===== config.mk =====
export PLATFORM = ihp-sg13g2
export DESIGN_NAME = return_stack_flat
export DESIGN_NICKNAME = d
export VERILOG_FILES = /design/src/rtl/return_stack_pkg.sv /design/src/rtl/return_stack_if.sv /design/src/rtl/return_stack_lifo_mem.sv /design/src/rtl/return_stack.sv /design/src/flat_wrapper.sv
export SDC_FILE = /design/constraint.sdc
export NUM_CORES = 1
export LEC_CHECK = 0
export BUFFER_PORTS_ARGS = -buffer_cell sg13g2_buf_2
export CORE_ASPECT_RATIO = 0.75
export CORE_MARGIN = 22
export CORE_UTILIZATION = 40
export DETAILED_ROUTE_END_ITERATION = 7
export PLACE_DENSITY = 0.59
export SYNTH_ARGS = -nofsm -noshare
export SYNTH_HDL_FRONTEND = slang
export SYNTH_SLANG_ARGS = --single-unit

===== constraint.sdc =====
create_clock -name i_Timming -period 2 [get_ports i_Timming]
set_input_delay 0.5 -clock i_Timming [delete_from_list [all_inputs] [get_ports i_Timming]]
set_output_delay 0.5 -clock i_Timming [all_outputs]
set_load 0.05 [all_outputs]

===== src/rtl/return_stack_pkg.sv =====
// Shared types and defaults for the call/return stack beside the PC.
// Address width default must track the PC's address width.
package return_stack_pkg;

    localparam int ADDR_W_DEFAULT = 8;

    typedef logic [ADDR_W_DEFAULT-1:0] addr_t;

endpackage


===== src/rtl/return_stack_if.sv =====
// Decoder/PC-facing bundle of the return stack: call/return strobes in, jump request and status out.
// The slave modport is the stack itself; the master modport is the decoder/PC side.
interface return_stack_if
    import return_stack_pkg::*;
#(
    parameter int ADDR_W = ADDR_W_DEFAULT,
    parameter int NW     = 4
) ();

    logic              i_Push;
    logic [ADDR_W-1:0] i_Push_Dir;
    logic              i_Pop;
    logic              o_Senal_de_salto;
    logic [ADDR_W-1:0] o_Direccion_salto;
    logic [NW-1:0]     o_Nivel;
    logic              o_Lleno;
    logic              o_Vacio;
    logic              o_Error;

    modport master (
        output i_Push, i_Push_Dir, i_Pop,
        input  o_Senal_de_salto, o_Direccion_salto, o_Nivel, o_Lleno, o_Vacio, o_Error
    );

    modport slave (
        input  i_Push, i_Push_Dir, i_Pop,
        output o_Senal_de_salto, o_Direccion_salto, o_Nivel, o_Lleno, o_Vacio, o_Error
    );

endinterface


===== src/rtl/return_stack_lifo_mem.sv =====
// Return-address storage: DEPTH x ADDR_W registers, one synchronous write port,
// one combinational read port returning the top entry (index nivel-1, zero when empty).
module lifo_mem
    import return_stack_pkg::*;
#(
    parameter int DEPTH  = 8,
    parameter int ADDR_W = ADDR_W_DEFAULT,
    parameter int NW     = $clog2(DEPTH + 1),
    parameter int IW     = $clog2(DEPTH)
) (
    input  logic              i_Timming,
    input  logic              wr_en,
    input  logic [IW-1:0]     wr_idx,
    input  logic [ADDR_W-1:0] wr_dat,
    input  logic [NW-1:0]     nivel,
    output logic [ADDR_W-1:0] top_dat
);

    logic [ADDR_W-1:0] mem [DEPTH];

    // Contents are don't-care after reset, so the array carries no reset.
    always_ff @(posedge i_Timming) begin
        if (wr_en) begin
            mem[wr_idx] <= wr_dat;
        end
    end

    always_comb begin
        top_dat = '0;
        if (nivel != '0) begin
            top_dat = mem[IW'(nivel - 1'b1)];
        end
    end

endmodule


===== src/rtl/return_stack.sv =====
// Call/return stack feeding the PC jump inputs; pop-to-jump latency 1 cycle, no backpressure.
// Optional sticky overflow/underflow flag built only with RETURN_STACK_ERR_EN defined.
module return_stack
    import return_stack_pkg::*;
#(
    parameter int DEPTH  = 8,
    parameter int ADDR_W = ADDR_W_DEFAULT,
    parameter int NW     = $clog2(DEPTH + 1),
    parameter int IW     = $clog2(DEPTH)
) (
    input  logic          i_Timming,
    input  logic          i_Rst,
    return_stack_if.slave rs
);

    logic [NW-1:0]     nivel_q;
    logic [NW-1:0]     nivel_d;
    logic              vacio;
    logic              lleno;
    logic              pop_ok;
    logic              push_ok;
    logic [IW-1:0]     wr_idx;
    logic [ADDR_W-1:0] top_dat;
    logic              salto_q;
    logic [ADDR_W-1:0] dir_q;

    assign vacio = (nivel_q == '0);
    assign lleno = (nivel_q == NW'(DEPTH));

    // A pop frees the top slot first, so a simultaneous push is never an overflow.
    assign pop_ok  = rs.i_Pop & ~vacio;
    assign push_ok = rs.i_Push & (~lleno | pop_ok);
    assign wr_idx  = pop_ok ? IW'(nivel_q - 1'b1) : IW'(nivel_q);

    always_comb begin
        nivel_d = nivel_q;
        if (push_ok && !pop_ok) begin
            nivel_d = nivel_q + 1'b1;
        end else if (pop_ok && !push_ok) begin
            nivel_d = nivel_q - 1'b1;
        end
    end

    lifo_mem #(
        .DEPTH  (DEPTH),
        .ADDR_W (ADDR_W),
        .NW     (NW),
        .IW     (IW)
    ) u_mem (
        .i_Timming (i_Timming),
        .wr_en     (push_ok),
        .wr_idx    (wr_idx),
        .wr_dat    (rs.i_Push_Dir),
        .nivel     (nivel_q),
        .top_dat   (top_dat)
    );

    always_ff @(posedge i_Timming) begin
        if (i_Rst) begin
            nivel_q <= '0;
            salto_q <= 1'b0;
            dir_q   <= '0;
        end else begin
            nivel_q <= nivel_d;
            salto_q <= pop_ok;
            if (pop_ok) begin
                dir_q <= top_dat + 1'b1;
            end
        end
    end

`ifdef RETURN_STACK_ERR_EN
    logic err_q;

    always_ff @(posedge i_Timming) begin
        if (i_Rst) begin
            err_q <= 1'b0;
        end else if ((rs.i_Push && lleno && !pop_ok) || (rs.i_Pop && vacio)) begin
            err_q <= 1'b1;
        end
    end

    assign rs.o_Error = err_q;
`else
    assign rs.o_Error = 1'b0;
`endif

    // Reset also masks a pulse already registered, so a return caught by reset never reaches the PC.
    assign rs.o_Senal_de_salto  = salto_q & ~i_Rst;
    assign rs.o_Direccion_salto = i_Rst ? '0 : dir_q;
    assign rs.o_Nivel           = nivel_q;
    assign rs.o_Lleno           = lleno;
    assign rs.o_Vacio           = vacio;

endmodule


===== src/flat_wrapper.sv =====
// flat-port wrapper written by rule: the top's interface ports become plain ports
module return_stack_flat import return_stack_pkg::*;
#(
    parameter int DEPTH  = 8,
    parameter int ADDR_W = ADDR_W_DEFAULT,
    parameter int NW     = $clog2(DEPTH + 1),
    parameter int IW     = $clog2(DEPTH)
)
  (i_Timming, i_Rst, rs_i_Push, rs_i_Push_Dir, rs_i_Pop, rs_o_Senal_de_salto, rs_o_Direccion_salto, rs_o_Nivel, rs_o_Lleno, rs_o_Vacio, rs_o_Error);
  return_stack_if #(.ADDR_W(ADDR_W), .NW(NW)) rs_i ();
  input  logic i_Timming;
  input  logic i_Rst;
  input wire logic [$bits(rs_i.i_Push)-1:0] rs_i_Push;
  input wire logic [$bits(rs_i.i_Push_Dir)-1:0] rs_i_Push_Dir;
  input wire logic [$bits(rs_i.i_Pop)-1:0] rs_i_Pop;
  output wire logic [$bits(rs_i.o_Senal_de_salto)-1:0] rs_o_Senal_de_salto;
  output wire logic [$bits(rs_i.o_Direccion_salto)-1:0] rs_o_Direccion_salto;
  output wire logic [$bits(rs_i.o_Nivel)-1:0] rs_o_Nivel;
  output wire logic [$bits(rs_i.o_Lleno)-1:0] rs_o_Lleno;
  output wire logic [$bits(rs_i.o_Vacio)-1:0] rs_o_Vacio;
  output wire logic [$bits(rs_i.o_Error)-1:0] rs_o_Error;
  assign rs_i.i_Push = rs_i_Push;
  assign rs_i.i_Push_Dir = rs_i_Push_Dir;
  assign rs_i.i_Pop = rs_i_Pop;
  assign rs_o_Senal_de_salto = rs_i.o_Senal_de_salto;
  assign rs_o_Direccion_salto = rs_i.o_Direccion_salto;
  assign rs_o_Nivel = rs_i.o_Nivel;
  assign rs_o_Lleno = rs_i.o_Lleno;
  assign rs_o_Vacio = rs_i.o_Vacio;
  assign rs_o_Error = rs_i.o_Error;
  return_stack #(.DEPTH(DEPTH), .ADDR_W(ADDR_W), .NW(NW), .IW(IW)) u_core (.i_Timming(i_Timming), .i_Rst(i_Rst), .rs(rs_i));
endmodule

==> results of run 1 <==
## synthesized netlist by cell type
library cell / instances / area share (%)
a21oi_1: 12 / 1.5
a221oi_1: 7 / 1.4
a22oi_1: 2 / 0.30
and2_1: 4 / 0.51
buf_1: 10 / 1.0
buf_16: 1 / 0.63
buf_2: 2 / 0.25
buf_4: 3 / 0.61
buf_8: 2 / 0.66
dfrbpq_1: 77 / 53
inv_1: 5 / 0.38
inv_2: 1 / 0.10
mux2_1: 77 / 19
mux4_1: 5 / 2.7
nand2_1: 26 / 2.6
nand2b_1: 9 / 1.1
nand3_1: 9 / 1.1
nand3b_1: 2 / 0.35
nand4_1: 3 / 0.45
nor2_1: 26 / 2.6
nor2_2: 1 / 0.15
nor2b_1: 20 / 2.5
nor3_1: 8 / 1.0
nor3_2: 4 / 0.91
nor4_1: 1 / 0.15
nor4_2: 2 / 0.61
o21ai_1: 17 / 2.1
or2_1: 3 / 0.38
or4_1: 2 / 0.40
tiehi: 1 / 0.10
tielo: 1 / 0.10
xnor2_1: 3 / 0.61
xor2_1: 3 / 0.61
## flip-flops by register name, summed over array words and instances (netlist names)
signal / flops
u_core.rs.o_Nivel: 4
u_core.salto_q: 1
u_core.dir_q: 8
u_core.u_mem.mem: 64
## area by class of cell
type / instances / area [um2] / share of cell area (%)
Inverter: 6 / 34.5 / 0.392
Clock buffer: 17 / 749 / 8.53
Tie cell: 78 / 566 / 6.44
Multi-Input combinational cell: 246 / 3140 / 35.7
Clock inverter: 3 / 16.3 / 0.186
Sequential cell: 77 / 3770 / 42.9
Timing Repair Buffer: 61 / 512 / 5.82
## per-layer routing
layer	routed length [um]	vias up	track usage, %	share of wire [%]
Metal2	6310	1269	12.5	47
Metal5	60	-	0	0.45
Metal4	287	5	0	2.2
Metal3	6680	58	11.3	50
Metal1	-	1500	-	-
## per-stage QoR
step	setup slack [ps]	std cells	power [uW]
floorplan	381	425	2940
global placement	392	468	3080
detailed placement	365	468	3090
CTS	195	488	4820
global route	107	488	4950
finish	210	488	4790
## worst min path at each step
stage	start	to	slack, ps	depth (start not counted)
finish	u_core.dir_q[2]	u_core.dir_q[2]	290	2
detailed placement	u_core.dir_q[3]	u_core.dir_q[3]	290	2
floorplan	u_core.dir_q[2]	u_core.dir_q[2]	270	2
CTS	u_core.dir_q[3]	u_core.dir_q[3]	300	2
global route	u_core.dir_q[2]	u_core.dir_q[2]	320	2
global placement	u_core.dir_q[2]	u_core.dir_q[2]	280	2
## logic make-up (layout without fill, tap and decap cells)
group | Yosys count | in the layout
AND/OR/NAND/NOR | 120 | 120
multiplexers | 82 | 82
flip-flops | 77 | 77
AO/OA/AOI/OAI | 38 | 38
buffers and inverters | 24 | 87
XOR/XNOR | 6 | 6
other | 2 | 78
## report_power, final
part           total, uW  internal, uW  switching [uW]
registers           2520          2430            90.9
clock network       1720          1200             519
logic                551           275             276
total               4790          3900             886
## worst register-to-register path, stage delays in order, from the launching register on
cell and delay (ps):
dfrbpq_1 250, buf_1 220, nor3_1 150, a221oi_1 220, nand4_1 300, nor4_2 210, or4_1 140, nand3_1 70
==> reports/results.tsv, run 1 <==
metric	value	unit
post-synthesis mux area share	22.1	%
Clock Tree Buf Depth	2	
clock slew at reported path FFs	30	ps
critical path's most frequent cell	buf_1	
worst reg2reg path startpoint	u_core.rs.o_Nivel[0]	
Ports	28	
most frequent cells in the layout	77 x mux2_1, 77 x dfrbpq_1, 77 x tiehi, 31 x buf_1, 29 x buf_2	
ant diodes	0	
Setup-failing EPs final	0	
CP startpoint	u_core.rs.o_Nivel[3]	
die extent in y	160	um
largest net degree at the start of global routing	17	
vias in the first global route	3047	
CP Max Fanout	7	
# fillers	965	
CTS hold repair buffers	0	
WP data required	1500	ps
DRT iter0 DRCs	131	
Clock Latency Late Sink	300	ps
Final Max Slew Viols	0	
unrepaired setup endpoints after global routing	no	
clock skew	5.16	ps
worst hold path type	register to register	
Bufs and invs on worst path	4	
remaining antenna violation count after routing	0	
failing checks	max-fanout violations	
register area share after synthesis	52.5	%
share of layout cells above drive strength 1	11.3	%
post-synthesis xor/xnor area fraction	1.21	%
Fin Hold WS	292	ps
htree depth	4	
DIE AREA	31800	um2
clock sinks	77	
Avg Cell Area, Syn	20.6	um2
worst path arrival time	1290	ps
max-fanout violation count	1	
Routed WL	13300	um
GR Overflow Total	0	
Placer Congestion	0.473	
Setup Crit Path Kind	register to output pin	
area grow syn2layout	22.3	%
Via density	5.80	
Max-Cap Viols	0	
post-CTS sizing	0	
critical path's top delay family	buffers and inverters	
post-DP HPWL	10200	um
Initial Utilization	41.0	%
Simple-Gate Fraction of Synth Area	15.0	%
Final TNS setup	0	ps
register-to-register setup slack	300	ps
Final Critical Period	1790	ps
Max IR drop VDD	7380	uV
compound-gate portion of the synthesized area	5.38	%
Startpoint Class	register	
worst r2r dst	u_core.dir_q[7]	
first-pass GRT wire length	20500	um
Die Wd	199	um
antenna violations before repair	0	
Crit. End Element	output pin	
status	complete, but fails checks	
yosys warns	1	
Final Cell Area	8790	um2
Critical-path top delay cell	dfrbpq_1	
final period utilization	89.5	%
CTS tree	done	
crit-path cells	buf_1 -> buf_1 -> inv_1 -> nor2_1 -> buf_2	
placed cell area	8020	um2
Worst Setup EP	rs_o_Lleno	
LEAKAGE	0.600	uW
num rows	30	
Power per Cell Area	545	nW/um2
core area	17500	um2
clk root buf	buf_8	
I/O Buffers	26	
total number of vias	2832	
Synth cell types	33	
flops & latches, synth	77	
worst stage delay on the critical path	250	ps
per-cell routed wire length	27.3	um
Final Hold Vio Count	0	
clock buffer count from CTS	17	
FMAX	0.559	GHz
drt drc	0	
worst slew pin tran	364	ps
CP Depth	5	
max_slew headroom	85.5	%
Syn Inst Count	349	
DRT Pass-1 Iters	4	
Reg2Reg Depth	7	
Final nets	499	
main combinational cell family by area after synthesis	multiplexers	
Finished Core Util	50.1	%
postcts setup bufs	0	
# Taps	0	
Tot GR Track Use	5.91	%
synthesized cell area	7190	um2
(Power assumes the default switching activity.)
==> inputs of run 2 (changes only) <==
--- a/config.mk
+++ b/config.mk
@@ -5,8 +5,8 @@
 export SDC_FILE = /design/constraint.sdc
 export NUM_CORES = 1
 export LEC_CHECK = 0
+export ABC_AREA = 1
 export BUFFER_PORTS_ARGS = -buffer_cell sg13g2_buf_2
-export CORE_ASPECT_RATIO = 0.75
 export CORE_MARGIN = 22
 export CORE_UTILIZATION = 40
 export DETAILED_ROUTE_END_ITERATION = 7
==> constraint.sdc (replaced) <==
create_clock -name i_Timming -period 2 [get_ports i_Timming]
set_input_delay 0.2 -clock i_Timming [delete_from_list [all_inputs] [get_ports i_Timming]]
set_output_delay 0.2 -clock i_Timming [all_outputs]
set_load 0.05 [all_outputs]
==> run 2 against run 1 <==
  * The run still ends with max-fanout violations unresolved
  * Utilization fell by 1.6 points
  * Non-clock buffer count fell by 4
  * Sequential power grew 29%
  * Synthesized cell count increased by 28%
  * First-iteration DRC count increased by 8.4%
  * Count of clock-buffer cells in the layout stayed put
  * Sequential share of layout area is 3.1 points higher
  * Clock power decreased by 41%
  * Wire length is 2.7% higher
  * Combinational power grew to 2.7 times the previous value
  * Die area down 2.8%
  * Highest routed layer unchanged
==> reports/results.tsv, run 2 <==
metric	value	unit	change
synthesized cell area	6960	um2	-3.2%
Setup-failing EPs final	0		unchanged
commonest cells in the netlist	112 x nand2_1, 80 x o21ai_1, 77 x dfrbpq_1, 30 x inv_1, 23 x a21oi_1		
clock buffer count from CTS	17		unchanged
critical path's most frequent cell	nand2_2		
Final Max Slew Viols	0		unchanged
post-DP HPWL	10500	um	+3.0%
LEAKAGE	0.573	uW	-4.6%
Reg2Reg Depth	12		+5
worst hold path type	input pin to register		
htree depth	4		unchanged
unrepaired setup endpoints after global routing	no		
final period utilization	88.7	%	-0.85 points
most frequent cells in the layout	112 x nand2_1, 80 x o21ai_1, 77 x dfrbpq_1, 77 x tiehi, 32 x inv_1		
Syn Inst Count	447		+28%
Final Critical Period	1770	ps	-17.1 ps
Max IR drop VDD	7650	uV	+3.7%
flops & latches, synth	77		unchanged
Largest register FFs	64		unchanged
Reg with most FFs	u_core.u_mem.mem		
Tot GR Track Use	6.27	%	+0.36 points
clock skew	6.20	ps	+1.04 ps
commonest non-fill, non-tap cell in the layout	nand2_1		
max_slew headroom	87.8	%	+2.4 points
WL Metal3	6170	um	-7.6%
Synth Flop Type	dfrbpq_1		
worst path arrival time	1980	ps	+690 ps
critical path's top delay family	simple AND/OR/NAND/NOR gates		
clk root buf	buf_4		
status	complete, but fails checks		
Power per Cell Area	703	nW/um2	+29%
CP Max Fanout	7		unchanged
worst reg2reg path startpoint	u_core.rs.o_Nivel[1]		
failing checks	max-fanout violations		
share of the synthesized area in the top cell type	54.2	%	+1.7 points
WL Metal4	312	um	+8.7%
Worst Setup EP	u_core.dir_q[6]		
max-fanout violation count	1		unchanged
Clock Latency Late Sink	340	ps	+40 ps
num rows	34		+13%
core area	16900	um2	-3.6%
remaining antenna violation count after routing	0		unchanged
vias in the first global route	3219		+5.6%
CP startpoint	u_core.rs.o_Nivel[1]		
DIE AREA	30900	um2	-2.8%
Clock Tree Buf Depth	2		unchanged
Finished Core Util	48.5	%	-1.6 points
CTS tree	done		
CP Depth	12		+7
top cells by area, synth	dfrbpq_1 54%, nand2_1 12%, o21ai_1 10%		
FMAX	0.564	GHz	+0.96%
# fillers	1045		+8.3%
Die Wd	176	um	-12%
Final Hold Vio Count	0		unchanged
Placer Congestion	0.491		+3.9%
largest area contributor in the netlist	dfrbpq_1		
CTS hold repair buffers	0		unchanged
wl on Metal2	7210	um	+14%
register area share after synthesis	54.2	%	+1.7 points
crit-path cells	inv_4 -> nand2_2 -> nand2_2 -> nand2_2 -> buf_1 -> a21oi_1 -> nand2_1 -> nand3_1 -> nor3_2 -> nand2_1 -> xor2_1 -> a21oi_2		
worst slew pin tran	305	ps	-59.7 ps
GR Overflow Total	0		unchanged
I/O Buffers	26		unchanged
DRT iter0 DRCs	142		+8.4%
largest net degree at the start of global routing	17		unchanged
Setup Crit Path Kind	register to register		
Routed WL	13700	um	+2.7%
Final TNS setup	0	ps	unchanged
Crit. End Element	register		
share of layout cells above drive strength 1	13.1	%	+1.8 points
worst stage delay on the critical path	280	ps	+30 ps
clock sinks	77		unchanged
worst r2r dst	u_core.dir_q[6]		
Avg Cell Area, Syn	15.6	um2	-24%
total number of vias	3202		+13%
DRT Pass-1 Iters	4		unchanged
WP data required	2210	ps	+710 ps
Synth cell types	26		-21%
per-cell routed wire length	23.6	um	-14%
register-to-register setup slack	230	ps	-70 ps
Critical-path top delay cell	dfrbpq_1		
Max-Cap Viols	0		unchanged
ant diodes	0		unchanged
Initial Utilization	41.2	%	+0.17 points
Fin Hold WS	34.7	ps	-258 ps
drt drc	0		unchanged
Ports	28		unchanged
Via density	5.51		-5.0%
Startpoint Class	register		
yosys warns	1		unchanged
die extent in y	176	um	+9.9%
Final nets	592		+19%
antenna violations before repair	0		unchanged
area grow syn2layout	17.8	%	
clock slew at reported path FFs	30	ps	about the same
first-pass GRT wire length	21400	um	+4.8%
Bufs and invs on worst path	2		-2
# Taps	0		unchanged
most instantiated library cell after synthesis	nand2_1		
run 2: power by group:
group	internal [uW]	switching, uW
combinational	565	928
sequential	3020	231
clock	607	409
run 2: worst min-delay path by stage:
stage,from,to,slack [ps],cells after the start
finish,i_Rst,u_core.rs.o_Nivel[1],30,2
global route,i_Rst,u_core.rs.o_Nivel[1],20,2
CTS,i_Rst,u_core.rs.o_Nivel[1],30,2
detailed placement,u_core.u_mem.mem[4][0],u_core.u_mem.mem[4][0],280,2
global placement,u_core.u_mem.mem[4][0],u_core.u_mem.mem[4][0],280,2
floorplan,u_core.u_mem.mem[2][0],u_core.u_mem.mem[2][0],270,2
run 2: what timing repair did:
item	in CTS	in global routing
endpoints found under the setup margin	0	8
gates resized for setup	0	3
setup buffers	0	2
run 2: layout make-up:
cell class / instances / area [um2] / area share (%)
sequential: 77 / 3770 / 46.0
clock inverter: 3 / 16.3 / 0.199
tie: 78 / 566 / 6.91
inverter: 32 / 187 / 2.28
multi-input combinational: 317 / 2800 / 34.2
timing repair buffer: 57 / 461 / 5.62
clock buffer: 17 / 392 / 4.78
run 2: layer usage:
layer | vias up | part of all wire, % | global-route usage, %
Metal5 | - | 0.044 | 0
Metal1 | 1729 | - | -
Metal2 | 1407 | 53 | 15.1
Metal3 | 64 | 45 | 10.4
Metal4 | 2 | 2.3 | 0.103
run 2: kinds of logic after synthesis:
| group | synth area share [%] |
|---|---|
| xor gates and xnor gates | 1.25 |
| other | 0.209 |
| DFF | 54.2 |
| AOI/OAI and AO/OA | 16.7 |
| buffers and inverters | 5.40 |
| and+or+nand+nor | 22.3 |
run 2: stage by stage:
| stage | cells | setup slack, ps | instance area (um2) | power [uW] |
|---|---|---|---|---|
| finish | 581 | 227 | 8200 | 5760 |
| global route | 581 | 13.0 | 8200 | 6100 |
| CTS | 579 | 165 | 8170 | 5780 |
| detailed placement | 559 | 167 | 7770 | 4740 |
| global placement | 559 | 257 | 7770 | 4710 |
| floorplan | 523 | 128 | 7510 | 4340 |
==> inputs of run 3 (changes only) <==
--- a/config.mk
+++ b/config.mk
@@ -5,7 +5,7 @@
 export SDC_FILE = /design/constraint.sdc
 export NUM_CORES = 1
 export LEC_CHECK = 0
-export ABC_AREA = 1
+export ABC_CLOCK_PERIOD_IN_PS = 2000
 export BUFFER_PORTS_ARGS = -buffer_cell sg13g2_buf_2
 export CORE_MARGIN = 22
 export CORE_UTILIZATION = 40
==> run 3 against run 2 <==
  * The flow still finishes with violations (max-fanout violations)
  * Critical path depth down 3
  * Final cell count down 17%
  * Sequential power down 23%
  * Die area up 2.4%
  * Utilization down 1.1 points
  * Highest routed layer unchanged
  * Hold slack better by 40 ps
  * Design area up 2.3%
  * Critical endpoint is now u_core.dir_q[7]
  * First-iteration DRC count up 4.2%
  * Count of clock-buffer cells in the layout unchanged
  * Non-clock buffer count down 2
  * Flip-flop and latch count unchanged
==> reports/results.tsv, run 3 (same netlist as run 1, synthesis figures left out) <==
metric	value	unit	change
status	complete, but fails checks		
failing checks	max-fanout violations		
per-cell routed wire length	26.9	um	+14%
worst r2r dst	u_core.dir_q[7]		
FMAX	0.610	GHz	+8.1%
Reg with most FFs	u_core.u_mem.mem		
unrepaired setup endpoints after global routing	no		
worst stage delay on the critical path	270	ps	about the same
critical path's top delay family	simple AND/OR/NAND/NOR gates		
DIE AREA	31700	um2	+2.4%
Largest register FFs	64		unchanged
CP startpoint	u_core.rs.o_Nivel[1]		
Final nets	493		-17%
GR Overflow Total	0		unchanged
placed cells	462		-17%
postcts setup bufs	0		unchanged
Final TNS setup	0	ps	unchanged
critical path's most frequent cell	buf_2		
DRT iter0 DRCs	148		+4.2%
crit-path cells	buf_2 -> buf_2 -> nor2_1 -> mux2_1 -> a221oi_1 -> nand4_1 -> nor4_2 -> or4_1 -> nand3_1		
max_slew headroom	80.3	%	-7.5 points
Clock Tree Buf Depth	2		unchanged
share of layout cells above drive strength 1	11.8	%	-1.3 points
Critical-path top delay cell	nand4_1		
ant diodes	0		unchanged
clock slew at reported path FFs	30	ps	about the same
Final Max Slew Viols	0		unchanged
Final Critical Period	1640	ps	-133 ps
drt drc	0		unchanged
Reg2Reg Depth	9		-3
Setup-failing EPs final	0		unchanged
final period utilization	82.0	%	-6.6 points
area grow syn2layout	16.8	%	
clock sinks	77		unchanged
clock skew	4.35	ps	-1.85 ps
placed cell area	7980	um2	+2.8%
CP Max Fanout	8		+1
Worst Setup EP	u_core.dir_q[7]		
Tot GR Track Use	5.84	%	-0.43 points
Ports	28		unchanged
Fin Hold WS	75.0	ps	+40.2 ps
Layout Cells excl Fill	482		-17%
max-fanout violation count	1		unchanged
htree depth	4		unchanged
post-DP HPWL	9800	um	-6.7%
die extent in y	178	um	+1.2%
Clock Latency Late Sink	330	ps	about the same
LEAKAGE	0.621	uW	+8.4%
worst reg2reg path startpoint	u_core.rs.o_Nivel[1]		
num rows	35		+2.9%
register-to-register setup slack	360	ps	+130 ps
post-CTS sizing	0		unchanged
Final Cell Area	8390	um2	+2.3%
CTS tree	done		
worst path arrival time	1850	ps	-130 ps
antenna violations before repair	0		unchanged
# fillers	1034		-1.1%
worst hold path type	input pin to register		
CTS hold repair buffers	0		unchanged
WP data required	2210	ps	about the same
first-pass GRT wire length	20100	um	-6.4%
Bufs and invs on worst path	2		unchanged
Power per Cell Area	486	nW/um2	-31%
Initial Utilization	40.6	%	-0.61 points
total number of vias	2805		-12%
Routed WL	13000	um	-5.3%
remaining antenna violation count after routing	0		unchanged
Die Wd	178	um	+1.2%
I/O Buffers	26		unchanged
most frequent cells in the layout	77 x mux2_1, 77 x dfrbpq_1, 77 x tiehi, 31 x buf_2		
# Taps	0		unchanged
clock buffer count from CTS	17		unchanged
DRT Pass-1 Iters	4		unchanged
Final Hold Vio Count	0		unchanged
largest net degree at the start of global routing	17		unchanged
Max IR drop VDD	3720	uV	-51%
vias in the first global route	2984		-7.3%
Via density	5.82		+5.6%
Setup Crit Path Kind	register to register		
Placer Congestion	0.474		-3.4%
CP Depth	9		-3
Max-Cap Viols	0		unchanged
Crit. End Element	register		
core area	17700	um2	+4.8%
clk root buf	buf_4		
worst slew pin tran	494	ps	+189 ps
overall power	4080	uW	-29%
Startpoint Class	register		
## run 3: changes by cell type in the layout (fill, tap and decap cells not counted), sizes merged, moves of 4 or more
cell,previous run,this run
mux4,0,5
nand2,126,26
a21oi,25,12
mux2,0,77
a221oi,3,7
inv,35,9
and2,0,4
nor3,1,12
o21ai,80,17
a22oi,14,2
nor2,22,27
## run 3: final cells by class
| class | count | area [um2] | area share [%] |
|---|---|---|---|
| Clock buffer | 17 | 392 | 4.67 |
| Tie cell | 78 | 566 | 6.75 |
| Clock inverter | 3 | 16.3 | 0.195 |
| Multi-Input combinational cell | 246 | 3140 | 37.4 |
| Timing Repair Buffer | 55 | 472 | 5.62 |
| Sequential cell | 77 | 3770 | 45.0 |
| Inverter | 6 | 34.5 | 0.411 |
## run 3: report_power, final
part / internal, uW / total [uW] / switching [uW]
Sequential: 2420 / 2510 / 90.0
Clock: 607 / 1010 / 400
Combinational: 276 / 555 / 278
Total: 3310 / 4080 / 768
## run 3: per-stage QoR
step           setup WS, ps  util, %
6_report                359     47.4
5_1_grt                 205     47.4
4_1_cts                 339     47.4
2_1_floorplan           479        -
3_3_place_gp            326     45.0
3_5_place_dp            351     45.0
## run 3: worst min-delay path by stage
stage                                      end             from  cells past startpoint
after floorplan                u_core.dir_q[2]  u_core.dir_q[2]                      2
after global placement         u_core.dir_q[3]  u_core.dir_q[3]                      2
after detailed placement       u_core.dir_q[2]  u_core.dir_q[2]                      2
after CTS                 u_core.rs.o_Nivel[0]            i_Rst                      2
after global routing      u_core.rs.o_Nivel[0]            i_Rst                      2
final                     u_core.rs.o_Nivel[0]            i_Rst                      2
## run 3: metal layers
| layer | track usage [%] | up-vias | routed length, um |
|---|---|---|---|
| Metal3 | 9.73 | 44 | 6090 |
| Metal1 | - | 1486 | - |
| Metal2 | 14.1 | 1273 | 6630 |
| Metal5 | 0 | - | 25 |
| Metal4 | 0 | 2 | 231 |
